File: config.mk
export PLATFORM = ihp-sg13g2
export DESIGN_NAME = regfile_sb
export DESIGN_NICKNAME = d
export VERILOG_FILES = /design/src/rtl/regfile_sb.sv
export SDC_FILE = /design/constraint.sdc
export NUM_CORES = 2
export LEC_CHECK = 0
export BUFFER_PORTS_ARGS = -buffer_cell sg13g2_buf_2
export CAP_MARGIN = 20
export CORE_MARGIN = 18
export CORE_UTILIZATION = 35
export CTS_CLUSTER_SIZE = 7
export DETAILED_ROUTE_END_ITERATION = 7
export PLACE_DENSITY_LB_ADDON = 0.05
export SYNTH_ARGS = -nofsm -noshare
export SYNTH_HDL_FRONTEND = slang
export SYNTH_SLANG_ARGS = --single-unit
File: constraint.sdc
create_clock -name clk -period 1.51 [get_ports clk]
set_input_delay 0.0755 -clock clk [delete_from_list [all_inputs] [get_ports clk]]
set_output_delay 0.0755 -clock clk [all_outputs]
set_load 0.05 [all_outputs]
File: src/rtl/regfile_sb.sv
// Integer register file with two bypassed read ports and a busy scoreboard for long-latency results.
// Raises hazard_stall when a consumed operand or the destination is still waiting on a load.
module regfile_sb #(
  parameter int DATA_WIDTH = 32,
  parameter int NUM_REGS   = 32,
  parameter int ADDR_W     = 5
) (
  input  logic                  clk,
  input  logic                  rst_n,
  input  logic [ADDR_W-1:0]     rs1_addr,
  input  logic [ADDR_W-1:0]     rs2_addr,
  input  logic                  rs1_used,
  input  logic                  rs2_used,
  output logic [DATA_WIDTH-1:0] rs1_data,
  output logic [DATA_WIDTH-1:0] rs2_data,
  input  logic                  wb_we,
  input  logic [ADDR_W-1:0]     wb_rd,
  input  logic [DATA_WIDTH-1:0] wb_wdata,
  input  logic                  issue_valid,
  input  logic                  issue_long,
  input  logic [ADDR_W-1:0]     issue_rd,
  input  logic                  flush,
  output logic                  hazard_stall,
  output logic [NUM_REGS-1:0]   busy_vec
);

  logic [DATA_WIDTH-1:0] rf_view [NUM_REGS];
  logic [NUM_REGS-1:0]   busy_q;
  logic [NUM_REGS-1:0]   busy_d;
  logic                  wb_write;
  logic                  issue_set;
  logic                  pend_rs1;
  logic                  pend_rs2;
  logic                  pend_rd;

  // x0 is re-gated here even though writeback already filters it.
  assign wb_write  = wb_we && (wb_rd != '0);
  assign issue_set = issue_valid && issue_long && (issue_rd != '0) && !hazard_stall && !flush;

  for (genvar gi = 0; gi < NUM_REGS; gi++) begin : gen_reg
    if (gi == 0) begin : gen_zero
      assign rf_view[gi] = '0;
      assign busy_d[gi]  = 1'b0;
    end else begin : gen_live
      logic [DATA_WIDTH-1:0] data_q;
      logic [DATA_WIDTH-1:0] data_d;
      logic                  hit_wb;
      logic                  hit_issue;

      assign hit_wb    = wb_write && (wb_rd == ADDR_W'(gi));
      assign hit_issue = issue_set && (issue_rd == ADDR_W'(gi));

      always_comb begin
        data_d = data_q;
        if (hit_wb) begin
          data_d = wb_wdata;
        end
      end

      always_ff @(posedge clk or negedge rst_n) begin
        if (!rst_n) begin
          data_q <= '0;
        end else begin
          data_q <= data_d;
        end
      end

      assign rf_view[gi] = data_q;
      // The issuing instruction is younger than the retiring one, so its set wins.
      assign busy_d[gi]  = flush     ? 1'b0 :
                           hit_issue ? 1'b1 :
                           hit_wb    ? 1'b0 : busy_q[gi];
    end
  end

  always_ff @(posedge clk or negedge rst_n) begin
    if (!rst_n) begin
      busy_q <= '0;
    end else begin
      busy_q <= busy_d;
    end
  end

  assign busy_vec = busy_q;

  always_comb begin
    rs1_data = '0;
    if (rs1_addr != '0) begin
      if (wb_we && (wb_rd == rs1_addr)) begin
        rs1_data = wb_wdata;
      end else begin
        rs1_data = rf_view[rs1_addr];
      end
    end
  end

  always_comb begin
    rs2_data = '0;
    if (rs2_addr != '0) begin
      if (wb_we && (wb_rd == rs2_addr)) begin
        rs2_data = wb_wdata;
      end else begin
        rs2_data = rf_view[rs2_addr];
      end
    end
  end

  // A writeback landing this cycle resolves the dependency through the bypass path.
  assign pend_rs1 = busy_q[rs1_addr] && !(wb_we && (wb_rd == rs1_addr));
  assign pend_rs2 = busy_q[rs2_addr] && !(wb_we && (wb_rd == rs2_addr));
  assign pend_rd  = busy_q[issue_rd] && !(wb_we && (wb_rd == issue_rd));

  assign hazard_stall = issue_valid && (
                          (rs1_used && (rs1_addr != '0) && pend_rs1) ||
                          (rs2_used && (rs2_addr != '0) && pend_rs2) ||
                          ((issue_rd != '0) && pend_rd));

endmodule

==> results.cfg <==
[run_status]
run_status = complete, but fails checks
violations = fanout limit, setup timing

[floorplanning]
die_width_um = 578
die_y_um = 578
start_util_pct = 35.1
taps = 0
design.die.area_mm2 = 0.334
row_count = 143
core_area_mm2 = 0.293
io_pins = 157

[worst_setup_path]
max_stage_delay_ps = 220
critPathTopFamily = multiplexers
start_kind = flip-flop
rrSetupSlack_ps = -30
critPathSlowestCell = nand3_1
crit_path_cell_trace = mux4_1, mux2_1, a22oi_1, nand3_1, o21ai_1, nor2_2, buf_8
critPathMaxFanout = 2
cp.arrival_ps = 1700
cp-end-kind = output pin
path_buf_inv = 1
critical_path_class = reg -> out
cp.required_ps = 1430

[grt]
grt_max_degree = 17
grt_antenna_before_repair = 1
overflow = 0
grt_pass1_vias = 42100
grt_pass1_wl_um = 421000
grt_use_total_pct = 11.6

[logic_synthesis]
ys_types = 33
ys_ff_latch = 1023
synth_area_mm2 = 0.103
synth_area_leaders = dfrbpq_1, mux4_1, mux2_1, buf_4, buf_2
yosysWarningCount = 1
synth_common_cells = mux2_1, dfrbpq_1, mux4_1
postSynthCellCount = 3867
yosysTopAreaCellShare_pct = 48.7
synth_area_per_cell_um2 = 26.6
synth_nets = 3927
synth_flop_cell = dfrbpq_1
ys_seq_area_share_pct = 48.7
synth_top_cell_by_area = dfrbpq_1
yosysMostFrequentCell = mux2_1

[layout]
drive_gt1_share_pct = 29.2
stdcell_count = 4992
nets = 5039
area_delta_synth_final_pct = 24.7
fillers = 16200
insertedDiodeCount = 0

[sta]
setup_ws_ps = -265
rsz0062_at_grt = true
hold_ws_ps = 119
maxSlewViolCount = 0
setup_viol = 70
finalHoldViolations = 0
clock_skew_ps = 5.07
max_freq_mhz = 563
maxSlewHeadroom_pct = 81.7
worstMarginPinSlew_ps = 459
drv_fanout = 1
fin_tns_setup_ps = -5270
post-route-min-period_ps = 1770
period_share_pct = 118

[run]
drv_cap = 0

[pwr]
peakVddDrop_uv = 24200
power_density_mw_per_mm2 = 697
p_leak_nw = 11500

[clocking]
cts_buffers = 196
cts_tree = done
cts_buffer_depth = 4
insertion_delay_ps = 440
cts_root_buffer = buf_16
cts.sinks = 1023
path_clk_slew_ps = 20
cts_max_level = 5

[hold_path]
hp-class = in -> reg

[routing]
route.detailed.drc = 0
wl_um = 308000
detail-route-antenna-nets = 0
via_per_inst = 7.79
wl_per_cell_um = 61.8
drt_first_iter_violations = 2242
first_pass_iters = 6
vias = 38900

[placed_design]
finalWeightedCongestion = 0.465
preCtsSetupSlack_ps = -454
hpwl_um = 229000
dp_cells = 4653
port_buffers = 155
-- tightest hold or removal path, stage by stage --
cell	delay [ps]
buf_2	110
buf_1	180
mux2_1	150
-- state kept, by name, summed over array words and instances (netlist names) --
signal	count
busy_vec	31
gen.gen_live.data_q	992
-- path summary, 6_finish.rpt --
path	start	endpoint	depth (start not counted)
worst min-delay path	wb_wdata[3]	gen_reg[13].gen_live.data_q[3]$_DFFE_PN0P_	3
worst max register to register	busy_vec[30]$_DFFE_PN0P_	busy_vec[7]$_DFFE_PN0P_	8
worst max-delay path	gen_reg[7].gen_live.data_q[31]$_DFFE_PN0P_	rs1_data[31]	7
worst min register to register	gen_reg[14].gen_live.data_q[15]$_DFFE_PN0P_	gen_reg[14].gen_live.data_q[15]$_DFFE_PN0P_	1
max in group asynchronous	rst_n	gen_reg[31].gen_live.data_q[17]$_DFFE_PN0P_	4
min in group asynchronous	rst_n	gen_reg[8].gen_live.data_q[11]$_DFFE_PN0P_	2
-- cells by family (layout without fill, tap and decap cells) --
group	Yosys count	in the layout	synth area share [%]
buffers and inverters	535	1660	5.27
muxes	1654	1654	39.8
AOI/OAI and AO/OA	280	280	2.84
xor gates and xnor gates	15	15	0.212
and+or+nand+nor	359	359	3.12
other	1	1	0.00706
DFF	1023	1023	48.7
-- power by group --
group	switching (mW)	internal, mW
registers	2.61	43.7
logic	5.25	7.87
clock network	9.70	20.2
total	17.5	71.8
-- final cells by class --
| class | count | area, µm² | area share, % |
|---|---|---|---|
| sequential | 1023 | 50800 | 39.6 |
| multi-input combinational | 2308 | 47700 | 37.2 |
| timing repair buffer | 1411 | 20000 | 15.6 |
| clock buffer | 210 | 9530 | 7.43 |
| inverter | 38 | 210 | 0.164 |
| tie | 1 | 7.26 | 0.00566 |
| clock inverter | 1 | 5.44 | 0.00425 |
-- per-stage QoR --
stage	power (mW)	utilization, %	cell area, µm²
after floorplan	53.8	-	103000
after global placement	58.3	39.5	116000
after detailed placement	58.5	39.5	116000
after CTS	89.2	43.6	127000
after global routing	91.8	43.8	128000
final	89.4	43.8	128000
-- placed cells by master (no fill, tap or decap), types with 39 or more instances in the layout --
master	n
o21ai_1	110
dlygate4sd3_1	39
mux4_1	549
buf_4	118
buf_16	277
buf_1	552
dfrbpq_1	669
nand2_1	51
a221oi_1	50
a22oi_1	64
mux2_1	1105
nor2_1	82
buf_2	299
dfrbpq_2	354
and2_1	54
buf_8	336
-- routing by layer --
layer	up-vias	wire length, µm	GRT usage [%]
Metal2	19800	162000	27.7
Metal1	18400	-	-
Metal5	-	174	0
Metal3	638	140000	19.1
Metal4	10	6170	0.315
-- timing repair --
action | in CTS | in global routing
hold buffers | 39 | 0
hold endpoints to repair | 407 | 0
gates resized for setup | 424 | 129
setup endpoints to repair | 88 | 96
pin swaps | 123 | 117
setup buffers | 58 | 42
No activity file was read; power rests on OpenSTA's default activity.
